## src/rtl/modexp_ctrl_pkg.sv

```systemverilog
// Shared types for the modular-exponentiation sequencer.
package modexp_ctrl_pkg;

  localparam int DEFAULT_WIDTH     = 8;
  localparam int DEFAULT_EXP_WIDTH = 8;

  typedef enum logic [2:0] {
    S_IDLE,
    S_TO_MONT_BASE,
    S_TO_MONT_ONE,
    S_SQUARE,
    S_MULTIPLY,
    S_FROM_MONT,
    S_FINISH
  } state_t;

  // States that hand an operand pair to the Montgomery multiplier.
  function automatic logic is_mm_state(state_t s);
    return (s == S_TO_MONT_BASE) || (s == S_TO_MONT_ONE) || (s == S_SQUARE) ||
           (s == S_MULTIPLY)     || (s == S_FROM_MONT);
  endfunction

endpackage

```

## src/rtl/modexp_ctrl.sv

```systemverilog
// Left-to-right square-and-multiply sequencer driving one shared Montgomery
// multiplier; computes base^exp mod n.
module modexp_ctrl
  import modexp_ctrl_pkg::*;
#(
  parameter int WIDTH     = DEFAULT_WIDTH,
  parameter int EXP_WIDTH = DEFAULT_EXP_WIDTH
) (
  input  logic                 clk,
  input  logic                 rst,
  input  logic                 start,
  input  logic [WIDTH-1:0]     base,
  input  logic [EXP_WIDTH-1:0] exp,
  input  logic [WIDTH-1:0]     n,
  input  logic [WIDTH-1:0]     r2_mod_n,
  output logic                 busy,
  output logic                 done,
  output logic [WIDTH-1:0]     result,
  output logic                 mm_start,
  output logic [WIDTH-1:0]     mm_a,
  output logic [WIDTH-1:0]     mm_b,
  output logic [WIDTH-1:0]     mm_n,
  input  logic [WIDTH-1:0]     mm_result,
  input  logic                 mm_done
);

  localparam int                IW      = (EXP_WIDTH > 1) ? $clog2(EXP_WIDTH) : 1;
  localparam logic [WIDTH-1:0]  ONE     = WIDTH'(1);
  localparam logic [IW-1:0]     IDX_TOP = IW'(EXP_WIDTH - 1);

  state_t               state_q, state_d;
  logic                 issued_q;
  logic [IW-1:0]        idx_q, idx_d;
  logic [WIDTH-1:0]     base_q, n_q, r2_q, base_m_q, acc_q, result_q;
  logic [EXP_WIDTH-1:0] exp_q;
  logic                 op_state, capture;

  // A completion only counts once the operation has been issued.
  assign op_state = is_mm_state(state_q);
  assign capture  = op_state && issued_q && mm_done;

  assign busy     = (state_q != S_IDLE);
  assign done     = (state_q == S_FINISH);
  assign mm_start = op_state && !issued_q;
  assign mm_n     = n_q;
  assign result   = result_q;

  always_comb begin
    // NOTE: every output of this block gets a default first so no path leaves
    // a variable unassigned, which would infer a latch.
    state_d = state_q;
    idx_d   = idx_q;
    mm_a    = '0;
    mm_b    = '0;
    unique case (state_q)
      S_IDLE: begin
        if (start) begin
          state_d = S_TO_MONT_BASE;
          idx_d   = IDX_TOP;
        end
      end
      S_TO_MONT_BASE: begin
        mm_a = base_q;
        mm_b = r2_q;
        if (capture) state_d = S_TO_MONT_ONE;
      end
      S_TO_MONT_ONE: begin
        mm_a = ONE;
        mm_b = r2_q;
        if (capture) state_d = S_SQUARE;
      end
      S_SQUARE: begin
        mm_a = acc_q;
        mm_b = acc_q;
        if (capture) begin
          if (exp_q[idx_q])      state_d = S_MULTIPLY;
          else if (idx_q == '0)  state_d = S_FROM_MONT;
          else                   idx_d   = idx_q - 1'b1;
        end
      end
      S_MULTIPLY: begin
        mm_a = acc_q;
        mm_b = base_m_q;
        if (capture) begin
          if (idx_q == '0) begin
            state_d = S_FROM_MONT;
          end else begin
            state_d = S_SQUARE;
            idx_d   = idx_q - 1'b1;
          end
        end
      end
      S_FROM_MONT: begin
        mm_a = acc_q;
        mm_b = ONE;
        if (capture) state_d = S_FINISH;
      end
      S_FINISH: state_d = S_IDLE;
      default:  state_d = S_IDLE;
    endcase
  end

  // NOTE: the operand registers are reset along with the control state so the
  // multiplier sees all-zero operands and mm_n straight out of reset.
  always_ff @(posedge clk or posedge rst) begin
    if (rst) begin
      state_q  <= S_IDLE;
      issued_q <= 1'b0;
      idx_q    <= '0;
      base_q   <= '0;
      exp_q    <= '0;
      n_q      <= '0;
      r2_q     <= '0;
      base_m_q <= '0;
      acc_q    <= '0;
      result_q <= '0;
    end else begin
      // NOTE: non-blocking assignments so every register samples pre-edge values.
      state_q  <= state_d;
      idx_q    <= idx_d;
      issued_q <= op_state && !capture;
      if (state_q == S_IDLE && start) begin
        base_q <= base;
        exp_q  <= exp;
        n_q    <= n;
        r2_q   <= r2_mod_n;
      end
      if (capture) begin
        unique case (state_q)
          S_TO_MONT_BASE:                    base_m_q <= mm_result;
          S_TO_MONT_ONE, S_SQUARE, S_MULTIPLY: acc_q  <= mm_result;
          S_FROM_MONT:                       result_q <= mm_result;
          default:                           ;
        endcase
      end
    end
  end

endmodule

```

## config.mk

```make
export PLATFORM = ihp-sg13g2
export DESIGN_NAME = modexp_ctrl
export DESIGN_NICKNAME = d
export VERILOG_FILES = /design/src/rtl/modexp_ctrl_pkg.sv /design/src/rtl/modexp_ctrl.sv
export SDC_FILE = /design/constraint.sdc
export NUM_CORES = 1
export LEC_CHECK = 0
export BUFFER_PORTS_ARGS = -buffer_cell sg13g2_buf_2
export CAP_MARGIN = 40
export CORE_MARGIN = 18
export CORE_UTILIZATION = 50
export CTS_CLUSTER_DIAMETER = 50
export DETAILED_ROUTE_END_ITERATION = 16
export PLACE_DENSITY = 0.84
export SYNTH_ARGS = -nofsm -noshare
export SYNTH_HDL_FRONTEND = slang
export SYNTH_SLANG_ARGS = --single-unit
export TNS_END_PERCENT = 100
```

## constraint.sdc

```tcl
create_clock -name clk -period 1.9 [get_ports clk]
set_input_delay 0.19 -clock clk [delete_from_list [all_inputs] [get_ports clk]]
set_output_delay 0.19 -clock clk [all_outputs]
set_load 0.05 [all_outputs]
```

## ihp-sg13g2_excerpts/config.mk

```make
# From ihp-sg13g2/config.mk (excerpt)
# A value set with ?= is a default, which the design's own settings replace.
export DONT_USE_CELLS += \
sg13g2_lgcp_1 \
sg13g2_sighold \
sg13g2_slgcp_1 \
sg13g2_dfrbp_2
export MIN_ROUTING_LAYER    ?= Metal2
export MAX_ROUTING_LAYER    ?= Metal5
```

## ihp-sg13g2_excerpts/tech.lef

```lef
# From ihp-sg13g2/lef/sg13g2_tech.lef (excerpt)
LAYER Metal1
  TYPE ROUTING ;
  DIRECTION HORIZONTAL ;
  PITCH 0.42 ;
  WIDTH 0.16 ;
END Metal1
LAYER Metal2
  TYPE ROUTING ;
  DIRECTION VERTICAL ;
  PITCH 0.48 ;
  WIDTH 0.20 ;
END Metal2
LAYER Metal3
  TYPE ROUTING ;
  DIRECTION HORIZONTAL ;
  PITCH 0.42 ;
  WIDTH 0.20 ;
END Metal3
LAYER Metal4
  TYPE ROUTING ;
  DIRECTION VERTICAL ;
  PITCH 0.48 ;
  WIDTH 0.20 ;
END Metal4
LAYER Metal5
  TYPE ROUTING ;
  DIRECTION HORIZONTAL ;
  PITCH 0.42 ;
  WIDTH 0.20 ;
END Metal5
# From ihp-sg13g2/lef/sg13g2_stdcell.lef (excerpt)
SITE CoreSite
  CLASS CORE ;
  SIZE 0.48 BY 3.78 ;
END CoreSite
```

## ihp-sg13g2_excerpts/setRC.tcl

```tcl
# From ihp-sg13g2/setRC.tcl (excerpt)
# Resistance in kohm and capacitance in pF, per um of wire. Final timing uses extracted values instead.
set_layer_rc -layer Metal2 -resistance 2.53519E-03 -capacitance 1.69121E-04
set_layer_rc -layer Metal3 -resistance 1.54329E-03 -capacitance 1.82832E-04
set_layer_rc -layer Metal4 -resistance 6.31424E-04 -capacitance 1.66454E-04
set_layer_rc -layer Metal5 -resistance 6.84051E-04 -capacitance 8.57431E-05
set_wire_rc -signal -resistance 2.07259E-03 -capacitance 1.73072E-04
set_wire_rc -clock -resistance 2.48603E-03 -capacitance 1.44812E-04
```

## ihp-sg13g2_excerpts/cells.lib

```liberty
/* Excerpt of the cell library that the flow read, with its values unchanged. Cells: for some kinds
   of gate, the type with the most total area after synthesis of run 1. Some cells of the worst
   setup path after layout of run 1 are included. Some of that path's arcs have their delay table,
   with only the index points near the path's slews and loads. Other cells, attributes and tables
   are omitted. */
/* ihp-sg13g2/lib/sg13g2_stdcell_typ_1p20V_25C.lib */
library (sg13g2_stdcell_typ_1p20V_25C) {
  delay_model : table_lookup;
  capacitive_load_unit (1,pf);
  leakage_power_unit : "1pW";
  time_unit : "1ns";
  voltage_unit : "1V";
  nom_temperature : 25;
  nom_voltage : 1.2;
  operating_conditions (sg13g2_stdcell_typ_1p20V_25C) {
    process : 1;
    temperature : 25;
    voltage : 1.2;
  }
  lu_table_template (TIMING_DELAY_7x7ds1) {
    variable_1 : input_net_transition;
    variable_2 : total_output_net_capacitance;
  }
  cell (sg13g2_a22oi_1) {
    area : 10.8486;
    cell_leakage_power : 138.865;
    pin (Y) {
      direction : "output";
      function : "!((A1*A2)+(B1*B2))";
      max_capacitance : 0.3;
    }
    pin (A1) {
      direction : "input";
      capacitance : 0.00310361;
    }
    pin (A2) {
      direction : "input";
      capacitance : 0.00309569;
    }
    pin (B1) {
      direction : "input";
      capacitance : 0.00303787;
    }
    pin (B2) {
      direction : "input";
      capacitance : 0.00301539;
    }
  }
  cell (sg13g2_and2_1) {
    area : 9.072;
    pin (X) {
      direction : "output";
      function : "(A*B)";
      max_capacitance : 0.3;
      timing () {
        related_pin : "B";
        timing_sense : positive_unate;
        timing_type : combinational;
        cell_rise (TIMING_DELAY_7x7ds1) {
          index_1 ("0.0966, 0.174, 0.3294");
          index_2 ("0.001, 0.0234, 0.039, 0.0648");
          values ( \
            "0.101782, 0.171414, 0.21506, 0.286705", \
            "0.12286, 0.19369, 0.237393, 0.309169", \
            "0.153264, 0.226618, 0.270243, 0.341977" \
          );
        }
      }
    }
    pin (A) {
      direction : "input";
      capacitance : 0.00254256;
    }
    pin (B) {
      direction : "input";
      capacitance : 0.00253612;
    }
  }
  cell (sg13g2_and2_2) {
    area : 10.8864;
    pin (X) {
      direction : "output";
      function : "(A*B)";
      max_capacitance : 0.6;
      timing () {
        related_pin : "B";
        timing_sense : positive_unate;
        timing_type : combinational;
        cell_rise (TIMING_DELAY_7x7ds1) {
          index_1 ("0.0186, 0.0966");
          index_2 ("0.001, 0.0468, 0.078");
          values ( \
            "0.0863817, 0.164218, 0.208246", \
            "0.119986, 0.198528, 0.24261" \
          );
        }
      }
    }
    pin (A) {
      direction : "input";
      capacitance : 0.00253864;
    }
    pin (B) {
      direction : "input";
      capacitance : 0.00255322;
    }
  }
  cell (sg13g2_buf_1) {
    area : 7.2576;
    pin (X) {
      direction : "output";
      function : "A";
      max_capacitance : 0.3;
      timing () {
        related_pin : "A";
        timing_sense : positive_unate;
        timing_type : combinational;
        cell_rise (TIMING_DELAY_7x7ds1) {
          index_1 ("0.0186, 0.0966, 0.174");
          index_2 ("0.001, 0.0234, 0.039");
          values ( \
            "0.0497009, 0.115315, 0.158891", \
            "0.0829743, 0.149228, 0.192875", \
            "0.103788, 0.170779, 0.214343" \
          );
        }
      }
    }
    pin (A) {
      direction : "input";
      capacitance : 0.00226339;
    }
  }
  cell (sg13g2_buf_2) {
    area : 9.072;
    pin (X) {
      direction : "output";
      function : "A";
      max_capacitance : 0.6;
      timing () {
        related_pin : "A";
        timing_sense : positive_unate;
        timing_type : combinational;
        cell_rise (TIMING_DELAY_7x7ds1) {
          index_1 ("0.0186, 0.0966, 0.174");
          index_2 ("0.001, 0.0468, 0.078");
          values ( \
            "0.0560683, 0.126202, 0.169967", \
            "0.0935084, 0.164723, 0.20844", \
            "0.117733, 0.190429, 0.234213" \
          );
        }
      }
    }
    pin (A) {
      direction : "input";
      capacitance : 0.00261926;
    }
  }
  cell (sg13g2_dfrbpq_1) {
    area : 48.9888;
    cell_leakage_power : 510.516;
    pin (Q) {
      direction : "output";
      function : "IQ";
      max_capacitance : 0.3;
      timing () {
        related_pin : "CLK";
        timing_sense : non_unate;
        timing_type : rising_edge;
        cell_rise (TIMING_DELAY_7x7ds1) {
          index_1 ("0.0186, 0.0966");
          index_2 ("0.0234, 0.039, 0.0648");
          values ( \
            "0.221556, 0.264872, 0.336742", \
            "0.259702, 0.303134, 0.374646" \
          );
        }
      }
    }
    pin (CLK) {
      direction : "input";
      capacitance : 0.00276968;
    }
    pin (D) {
      direction : "input";
      capacitance : 0.00141962;
    }
    pin (RESET_B) {
      direction : "input";
      capacitance : 0.00508666;
    }
    ff (IQ,IQN) {
      clear : "RESET_B'";
      clocked_on : "CLK";
      next_state : "D";
    }
  }
  cell (sg13g2_mux2_1) {
    area : 18.144;
    cell_leakage_power : 246.339;
    pin (X) {
      direction : "output";
      function : "(!S*A0)+(S*A1)";
      max_capacitance : 0.3;
    }
    pin (A0) {
      direction : "input";
      capacitance : 0.00278055;
    }
    pin (A1) {
      direction : "input";
      capacitance : 0.00288461;
    }
    pin (S) {
      direction : "input";
      capacitance : 0.00505031;
    }
  }
  cell (sg13g2_nand2_1) {
    area : 7.2576;
    cell_leakage_power : 81.2456;
    pin (Y) {
      direction : "output";
      function : "!(A*B)";
      max_capacitance : 0.3;
      timing () {
        related_pin : "A";
        timing_sense : negative_unate;
        timing_type : combinational;
        cell_rise (TIMING_DELAY_7x7ds1) {
          index_1 ("0.0186, 0.0966, 0.174");
          index_2 ("0.001, 0.0234, 0.039");
          values ( \
            "0.022718, 0.0868603, 0.130096", \
            "0.0437056, 0.129513, 0.174291", \
            "0.0541793, 0.163308, 0.213434" \
          );
        }
      }
    }
    pin (A) {
      direction : "input";
      capacitance : 0.00288593;
    }
    pin (B) {
      direction : "input";
      capacitance : 0.00297812;
    }
  }
  cell (sg13g2_o21ai_1) {
    area : 9.072;
    cell_leakage_power : 126.64;
    pin (Y) {
      direction : "output";
      function : "!((A1+A2)*B1)";
      max_capacitance : 0.3;
      timing () {
        related_pin : "A2";
        timing_sense : negative_unate;
        timing_type : combinational;
        cell_fall (TIMING_DELAY_7x7ds1) {
          index_1 ("0.0966, 0.174, 0.3294");
          index_2 ("0.001, 0.0234");
          values ( \
            "0.0625656, 0.168741", \
            "0.0752713, 0.197652", \
            "0.0903018, 0.244209" \
          );
        }
      }
    }
    pin (A1) {
      direction : "input";
      capacitance : 0.00337155;
    }
    pin (A2) {
      direction : "input";
      capacitance : 0.0033406;
    }
    pin (B1) {
      direction : "input";
      capacitance : 0.00320963;
    }
  }
}
```

# After elaboration in Yosys (flattened, before gate mapping)

Index checks and enable logic that the tools add are counted.

Add/sub/neg operators: 1
Multipliers: 0
Divide/modulo/power cells: 0
$lt $le $gt $ge: 1
Equal/unequal tests: 14
Shift operators: 0
Mux-type cells: 20
Bitwise logic cells: 0
Reduce and logical (&&, ||, !) cells: 23

Operators with widths:

| kind                | count |
|---|---|
| $mux 3              | 14 |
| $pmux 8 s4          | 1 |
| $pmux 8 s3          | 1 |
| $pmux 3 s6          | 1 |
| $ne 2x2->1 const B  | 7 |
| $eq 3x3->1 const B  | 3 |
| $pmux 3 s3          | 1 |
| $reduce_and 7->1    | 1 |
| $eq 3x2->1 const B  | 2 |
| $logic_not 3->1     | 2 |
| $reduce_and 2->1    | 3 |
| $reduce_bool 3->1   | 2 |
| $reduce_or 3->1     | 2 |
| $logic_and 1x1->1   | 5 |
| $reduce_and 5->1    | 1 |
| $logic_or 1x1->1    | 4 |
| $lt 3x4->1 const B  | 1 |
| $bmux 1 s3          | 1 |
| $eq 3x1->1 const B  | 1 |
| $ne 3x1->1 const B  | 1 |
| $sub 3x1->3 const B | 1 |
| $logic_not 1->1     | 2 |
| $reduce_or 2->1     | 1 |
| $mux 1              | 1 |

Register bits after elaboration: 63
Bits in latches: 0
RAM bits: 0
ROM bits: 0
Input bits: 44
Memories: 0

# Logic depth before layout (Yosys ltp)

Gate-level depths: netlist of run 1.

Word-level depth: 9
Gate-level depth with buffers: 7
Mapped depth without buffers: 5

# Worst setup path after synthesis of run 1

OpenSTA, ideal clock, no wires.

Kind: register -> output
Start: reg state_q[0]
End: out mm_b[1]
Arrival time: 1.126 ns
Required time: 1.710 ns
Slack: 0.584 ns
Cell stages (with the launch flop): 5
Buffers on the path: 1
Path through: dfrbpq_1 buf_1 xor2_1 a22oi_1 o21ai_1

Cells in the longest elaborated chain, start to end: 3
Elaborated cells on any way between the ends: 7

Ends and longest elaborated chain:

| what                                            | line               | RTL |
|---|---|---|
| from (decl)                                     | modexp_ctrl.sv:31  | `state_t state_q, state_d;` |
| from (signal assigned)                          | modexp_ctrl.sv:119 | `state_q <= state_d;` |
| $eq 3x1->1 / $eq 3x2->1 (equally long branches) | modexp_ctrl.sv:55  | `unique case (state_q)` |
| $reduce_or 2->1 (no source line)                | --                 |  |
| $pmux 8 s4 *                                    | modexp_ctrl.sv:55  |  |
| to (decl)                                       | modexp_ctrl.sv:21  | `output logic [WIDTH-1:0] mm_b,` |

Every way passes the cells marked *; elsewhere a longest branch is shown, timed or not.

# Worst setup path after layout of run 1

Start: reg state_q[0]
End: out mm_a[7]

Cells in the longest elaborated chain, start to end: 3
Elaborated cells on any way between the ends: 7

Ends and longest elaborated chain:

| what                                            | line              | RTL |
|---|---|---|
| $eq 3x2->1 / $eq 3x3->1 (equally long branches) | modexp_ctrl.sv:55 |  |
| $reduce_or 3->1 (no source line)                | --                |  |
| $pmux 8 s3 *                                    | modexp_ctrl.sv:55 |  |
| to (decl)                                       | modexp_ctrl.sv:20 | `output logic [WIDTH-1:0] mm_a,` |

Marked as above.

# Use of the excerpt's cells after synthesis of run 1

Cells by type:

| cell type        | count | total area (um2) |
|---|---|---|
| dfrbpq_1         | 63    | 3086.3 |
| mux2_1           | 66    | 1197.5 |
| a22oi_1          | 16    | 173.6 |
| o21ai_1          | 17    | 154.2 |
| nand2_1          | 19    | 137.9 |
| buf_2            | 4     | 36.3 |
| buf_1            | 4     | 29.0 |
| and2_1           | 3     | 27.2 |
| other types (20) | 72    | 756.6 |
| total            | 264   | 5598.6 |

# Cell delays on the worst setup path of the routed design of run 1

With extracted wires. A load is pins plus wire; the timer also models wire resistance, so a delay can differ from the table's value at that load.

Kind: register -> output
Clock arrival at the launching flip-flop: 0.3320 ns

Arcs:

| cell type | pins   | edge in and out | wire delay to the input (ns) | input slew (ns) | load (pF) | cell delay (ns) |
|---|---|---|---|---|---|---|
| dfrbpq_1  | CLK->Q | rise->rise      | 0.0000                       | 0.0302          | 0.0412    | 0.2761 |
| buf_2     | A->X   | rise->rise      | 0.0006                       | 0.1718          | 0.0364    | 0.1727 |
| and2_2    | B->X   | rise->rise      | 0.0006                       | 0.0857          | 0.0312    | 0.1666 |
| buf_1     | A->X   | rise->rise      | 0.0003                       | 0.0798          | 0.0232    | 0.1413 |
| and2_1    | B->X   | rise->rise      | 0.0002                       | 0.1012          | 0.0259    | 0.1796 |
| o21ai_1   | A2->Y  | rise->fall      | 0.0003                       | 0.1142          | 0.0038    | 0.0790 |
| nand2_1   | A->Y   | fall->rise      | 0.0000                       | 0.0692          | 0.0055    | 0.0519 |
| buf_2     | A->X   | rise->rise      | 0.0001                       | 0.0446          | 0.0535    | 0.1479 |

Arrival time: 1.5500 ns
Required time: 1.7100 ns
Slack: 0.1600 ns

==> results of run 1 <==
==> worst min path at each step <==
stage           startpoint     endpoint  slack [ns]
5_1_grt             exp[6]     exp_q[6]        0.01
4_1_cts             exp[6]     exp_q[6]        0.04
3_5_place_dp   base_m_q[1]  base_m_q[1]        0.31
6_report            exp[6]     exp_q[6]        0.05
2_1_floorplan     idx_q[1]     idx_q[1]        0.30
3_3_place_gp     result[2]    result[2]        0.31
==> layout make-up <==
cell class	count	area (um2)	area share, %
repair buffers	106	932.6	13.85
flip-flops and latches	63	3086	45.82
multi-input cells	173	2232	33.14
inverters	15	87.09	1.293
clock inverters	1	5.443	0.08082
clock buffers	17	391.9	5.819
==> routing by layer <==
metal | vias up | share of wire (%)
Metal4 | 0 | 4.2
Metal2 | 1119 | 52
Metal3 | 81 | 44
Metal1 | 1219 | -
Metal5 | - | 0
==> sequential cells by signal, summed over array words and instances (netlist names) <==
name and flops:
acc_q 8, base_m_q 8, base_q 8, exp_q 8
mm_n 8, r2_q 8, result 8, idx_q 3
state_q 3, issued_q 1
==> synthesized netlist by cell type (all sizes together) <==
library cell	count	area, um2
nand2b	5	45.36
a21o	4	50.80
nor2b	4	36.29
nand2	20	148.8
o21ai	17	154.2
nor4	1	10.89
nand3	8	72.58
mux4	1	38.10
mux2	66	1198
nor2	10	83.46
a21oi	9	81.65
nand3b	1	12.70
and2	3	27.22
xor2	1	14.52
inv	15	87.09
a221oi	2	29.03
a22oi	16	173.6
buf	13	196.0
nor3	5	52.62
dfrbpq	63	3086
==> per-stage QoR <==
stage | total power [W] | setup WS, ns | hold slack [ns] | cells | cell area, um2
5_1_grt | 0.006889 | 0.001760 | 0.01169 | 375 | 6735
3_5_place_dp | 0.005545 | 0.4161 | 0.3096 | 356 | 6309
6_report | 0.006584 | 0.1601 | 0.04902 | 375 | 6735
2_1_floorplan | 0.004877 | 0.3979 | 0.2966 | 264 | 5599
3_3_place_gp | 0.005464 | 0.4612 | 0.3072 | 356 | 6309
4_1_cts | 0.006554 | 0.03404 | 0.03660 | 374 | 6706
==> repair_timing <==
action / in CTS / in global routing
setup endpoints to repair: 0 / 9
setup buffers: 0 / 1
resized for setup: 0 / 3
==> report_power, final <==
group	switching (W)	internal (W)
sequential	0.000298	0.00269
combinational	0.00156	0.00105
clock	0.000355	0.000635
total	0.00222	0.00437
==> cell families (layout without fill, tap and decap cells) <==
group | after synthesis | after routing | share of synthesized area (%)
flip-flops | 63 | 63 | 55.13
multiplexers | 67 | 67 | 22.07
buffers and inverters | 28 | 139 | 5.056
XOR/XNOR | 1 | 1 | 0.2593
AND/OR/NAND/NOR | 57 | 57 | 8.750
AO/OA/AOI/OAI | 48 | 48 | 8.739
==> results.yml, run 1 <==
pwr:
  ir_drop_mv: 24.57
  pwr_density_cell_nw_per_um2: 977.6
  p_leak_nw: 304.1
clock_tree:
  cts.hold.buffers_added: 0
  clkSinkCount: 63
  ctsHtreeMaxLevel: 4
  cts_tree: "done"
  cts_buffer_depth: 2
  cts_made_buffers: 17
  root_buffer: "buf_4"
  clk_latency_ns: 0.33
  path_clk_slew_ns: 0.03
die:
  start_util_pct: 52.19
  die_height_um: 141.8
  die_area_um2: 20110
  rows: 27
  taps: 0
  fp.coreArea_um2: 10730
  fp.dieW_um: 141.8
  ios: 79
timing:
  clock_skew_ns: 0.005429
  period_share_pct: 91.58
  relSlewSlack_pct: 75.97
  rsz0062_at_grt: "false"
  finalHoldViolCount: 0
  report.final.slew_viol_count: 0
  fin_crit_ns: 1.740
  tightest_slew_ns: 0.6025
  setup_viol: 0
  max_freq_mhz: 574.7
  finalSetupTns_ns: 0
  drv_fanout: 1
grt:
  top_usage_layer: "Metal2"
  first_global_vias: 2530
  gr-usage-metal3_pct: 12.11
  overflow: 0
  grt_max_degree: 17
  track_usage_pct: 7.994
  grt_antenna_before_repair: 0
  grtUsagemetal4_pct: 0.1165
  grt_pass1_wl_um: 17290
  gr-usage-metal2_pct: 20.78
worst_setup_path:
  r2r_start: "state_q[1]"
  slowest_delay_ns: 0.28
  crit_path_end: "mm_a[7]"
  worst_setup_path_start_kind: "flip-flop"
  r2r-end: "result[1]"
  path_max_fanout: 8
  regToRegSetupSlack_ns: 0.44
  path_buf_inv: 3
  critPathLaunch: "state_q[0]"
  crit_type: "flip-flop to output port"
  cp.depth: 7
  crit_chain: "buf_2, and2_2, buf_1, and2_1, o21ai_1, nand2_1, buf_2"
  arrival_ns: 1.55
  reg2regPathDepth: 5
  crit_path_top_delay_cell: "dfrbpq_1"
  critPathRequiredTime_ns: 1.71
  end_kind: "output port"
  crit_family: "buffers and inverters"
  crit_path_frequent_cell: "buf_2"
placed_design:
  port_buffers: 78
  dp_hpwl_um: 8885
  gp_congestion: 0.5374
synthesis:
  synth_cell_types: 28
  postSynthNetCount: 308
  yosysWarnings: 1
  synth_area_per_cell_um2: 21.21
  ys_seq_area_share_pct: 55.13
  syn_area_um2: 5599
  synth_cells: 264
  ys_ff_latch: 63
worst_hold_path:
  whs_path_depth: 2
  hp-class: "primary input to flip-flop"
finish:
  layout-drive-gt1-share_pct: 28.27
  synthToLayoutAreaGrowth_pct: 20.29
  diodes: 0
  num-nets-final: 420
  final_common_cell: "buf_2"
  utilization_pct: 62.78
  n_fill_cell: 502
  mostFrequentLayoutCells: "buf_2 (81), mux2_1 (66), dfrbpq_1 (63)"
drt:
  vias_per_cell: 6.451
  drt-initial-drc-count: 163
  drc: 0
  wl_metal2_um: 5805
  dr_wl_metal3_um: 4912
  route.metal4.wl_um: 472
  drt_wl_total_um: 11190
  route.vias.total: 2419
  drtPass1Iterations: 4
  routedWlPerCell_um: 29.84
  ant_nets: 0
run_status:
  status: "complete, but fails checks"
  violations: "max-fanout violations"
job:
  cap_violations: 0
Power figures use the tool's default switching activity.
==> inputs of run 2 (changes only) <==
--- a/config.mk
+++ b/config.mk
@@ -11,4 +11,5 @@
 export CORE_UTILIZATION = 50
 export CTS_CLUSTER_DIAMETER = 50
+export CTS_CLUSTER_SIZE = 8
 export DETAILED_ROUTE_END_ITERATION = 16
 export PLACE_DENSITY = 0.84
==> constraint.sdc (replaced) <==
create_clock -name clk -period 1.9 [get_ports clk]
set_input_delay 0 -clock clk [delete_from_list [all_inputs] [get_ports clk]]
set_output_delay 0 -clock clk [all_outputs]
set_load 0.05 [all_outputs]
==> results.yml, run 2 (same netlist as run 1, synthesis figures left out) <==
clock_tree:
  cts_buffer_depth: 2
  clkSinkCount: 63
  clk_latency_ns: 0.33
  ctsHtreeMaxLevel: 4
  cts_made_buffers: 17
  cts_resized: 0
  path_clk_slew_ns: 0.03
  root_buffer: "buf_4"
  cts_setup_buffers: 0
  cts_tree: "done"
placed_design:
  dp_hpwl_um: 8888
  gp_congestion: 0.5391
  place_inst: 357
  port_buffers: 78
  postPlaceCellArea_um2: 6316
  pre_cts_slack_ns: 0.4717
die:
  ios: 79
  rows: 27
  fp.coreArea_um2: 10730
  die_area_um2: 20110
  die_height_um: 141.8
  start_util_pct: 52.19
  fp.dieW_um: 141.8
  taps: 0
grt:
  grt_pass1_wl_um: 19530
  track_usage_pct: 9.037
  first_global_vias: 2759
  grt_antenna_before_repair: 0
  grt_max_degree: 17
  overflow: 0
worst_setup_path:
  arrival_ns: 1.69
  critPathRequiredTime_ns: 1.90
  crit_type: "flip-flop to output port"
  worst_setup_path_start_kind: "flip-flop"
  path_max_fanout: 8
  end_kind: "output port"
drt:
  dr_wl_metal3_um: 5175
  route.vias.total: 2660
  drt-initial-drc-count: 164
  drtPass1Iterations: 4
  route.metal4.wl_um: 644
  drt_wl_total_um: 12750
  drc: 0
  vias_per_cell: 6.364
  routedWlPerCell_um: 30.50
  wl_metal2_um: 6927
  ant_nets: 0
run_status:
  violations: "max-fanout violations"
  status: "complete, but fails checks"
finish:
  fin_cells: 418
  layout-drive-gt1-share_pct: 24.40
  mostFrequentLayoutCells: "buf_2 (79), mux2_1 (66), dfrbpq_1 (63)"
  num-nets-final: 463
  diodes: 0
  synthToLayoutAreaGrowth_pct: 32.44
  final_common_cell: "buf_2"
  design_area_um2: 7415
timing:
  setup_viol: 0
  relSlewSlack_pct: 82.73
  finalSetupTns_ns: 0
  period_share_pct: 88.86
  finalHoldViolCount: 0
  report.final.slew_viol_count: 0
  layout_setup_ws_ns: 0.2118
  timing.hold.ws_ns: 0.01957
  tightest_slew_ns: 0.4331
  clock_skew_ns: 0.003820
  max_freq_mhz: 592.3
  drv_fanout: 1
  rsz0062_at_grt: "false"
  fin_crit_ns: 1.688
pwr:
  ir_drop_mv: 10.24
  pwr_density_cell_nw_per_um2: 901.1
  p_leak_nw: 277.0
worst_hold_path:
  hp-class: "primary input to async pin"
job:
  cap_violations: 0
[run 2: stage by stage]
step	total power [W]	util, %
2_1_floorplan	0.004877	-
3_3_place_gp	0.005467	58.87
3_5_place_dp	0.005554	58.87
4_1_cts	0.006650	69.12
5_1_grt	0.006981	69.12
6_report	0.006682	69.12
[run 2: layout make-up]
type / instances / area [um2]
Sequential cell: 63 / 3086
Fill cell: 456 / 3313
Multi-Input combinational cell: 173 / 2230
Clock inverter: 1 / 5.443
Timing Repair Buffer: 149 / 1615
Clock buffer: 17 / 391.9
Inverter: 15 / 87.09
[run 2: power breakdown]
part           switching (W)  internal (W)
clock               0.000365      0.000635
combinational        0.00161       0.00108
sequential          0.000301       0.00269
total                0.00228       0.00440
[run 2: path summary, 6_finish.rpt]
path / from / endpoint / slack (ns) / cells past startpoint
worst max-delay path: state_q[1] / mm_b[6] / 0.21 / 5
worst min-delay path: rst / r2_q[5] / 0.02 / 2
worst max register to register: state_q[1] / state_q[2] / 0.40 / 7
worst min register to register: base_m_q[6] / base_m_q[6] / 0.32 / 1
max in group asynchronous: rst / base_q[7] / 1.34 / 4
min in group clk: start / idx_q[0] / 0.06 / 5
[run 2: what timing repair did]
action / 4_1_cts / 5_1_grt
setup endpoints to repair: 0 / 0
endpoints found under the hold margin: 56 / 0
hold buffers: 43 / 0
[run 2: routing by layer]
layer	vias up	GRT usage, %	part of all wire [%]
Metal2	1256	24.07	54
Metal3	102	12.93	41
Metal5	-	0	0
Metal1	1302	-	-
Metal4	0	0.5592	5.1
[run 2: worst max-delay path, stage by stage, from the launching register on]
cell and delay, ns:
dfrbpq_1 0.25, buf_1 0.23, xor2_1 0.38, a22oi_1 0.15
o21ai_1 0.16, buf_2 0.19
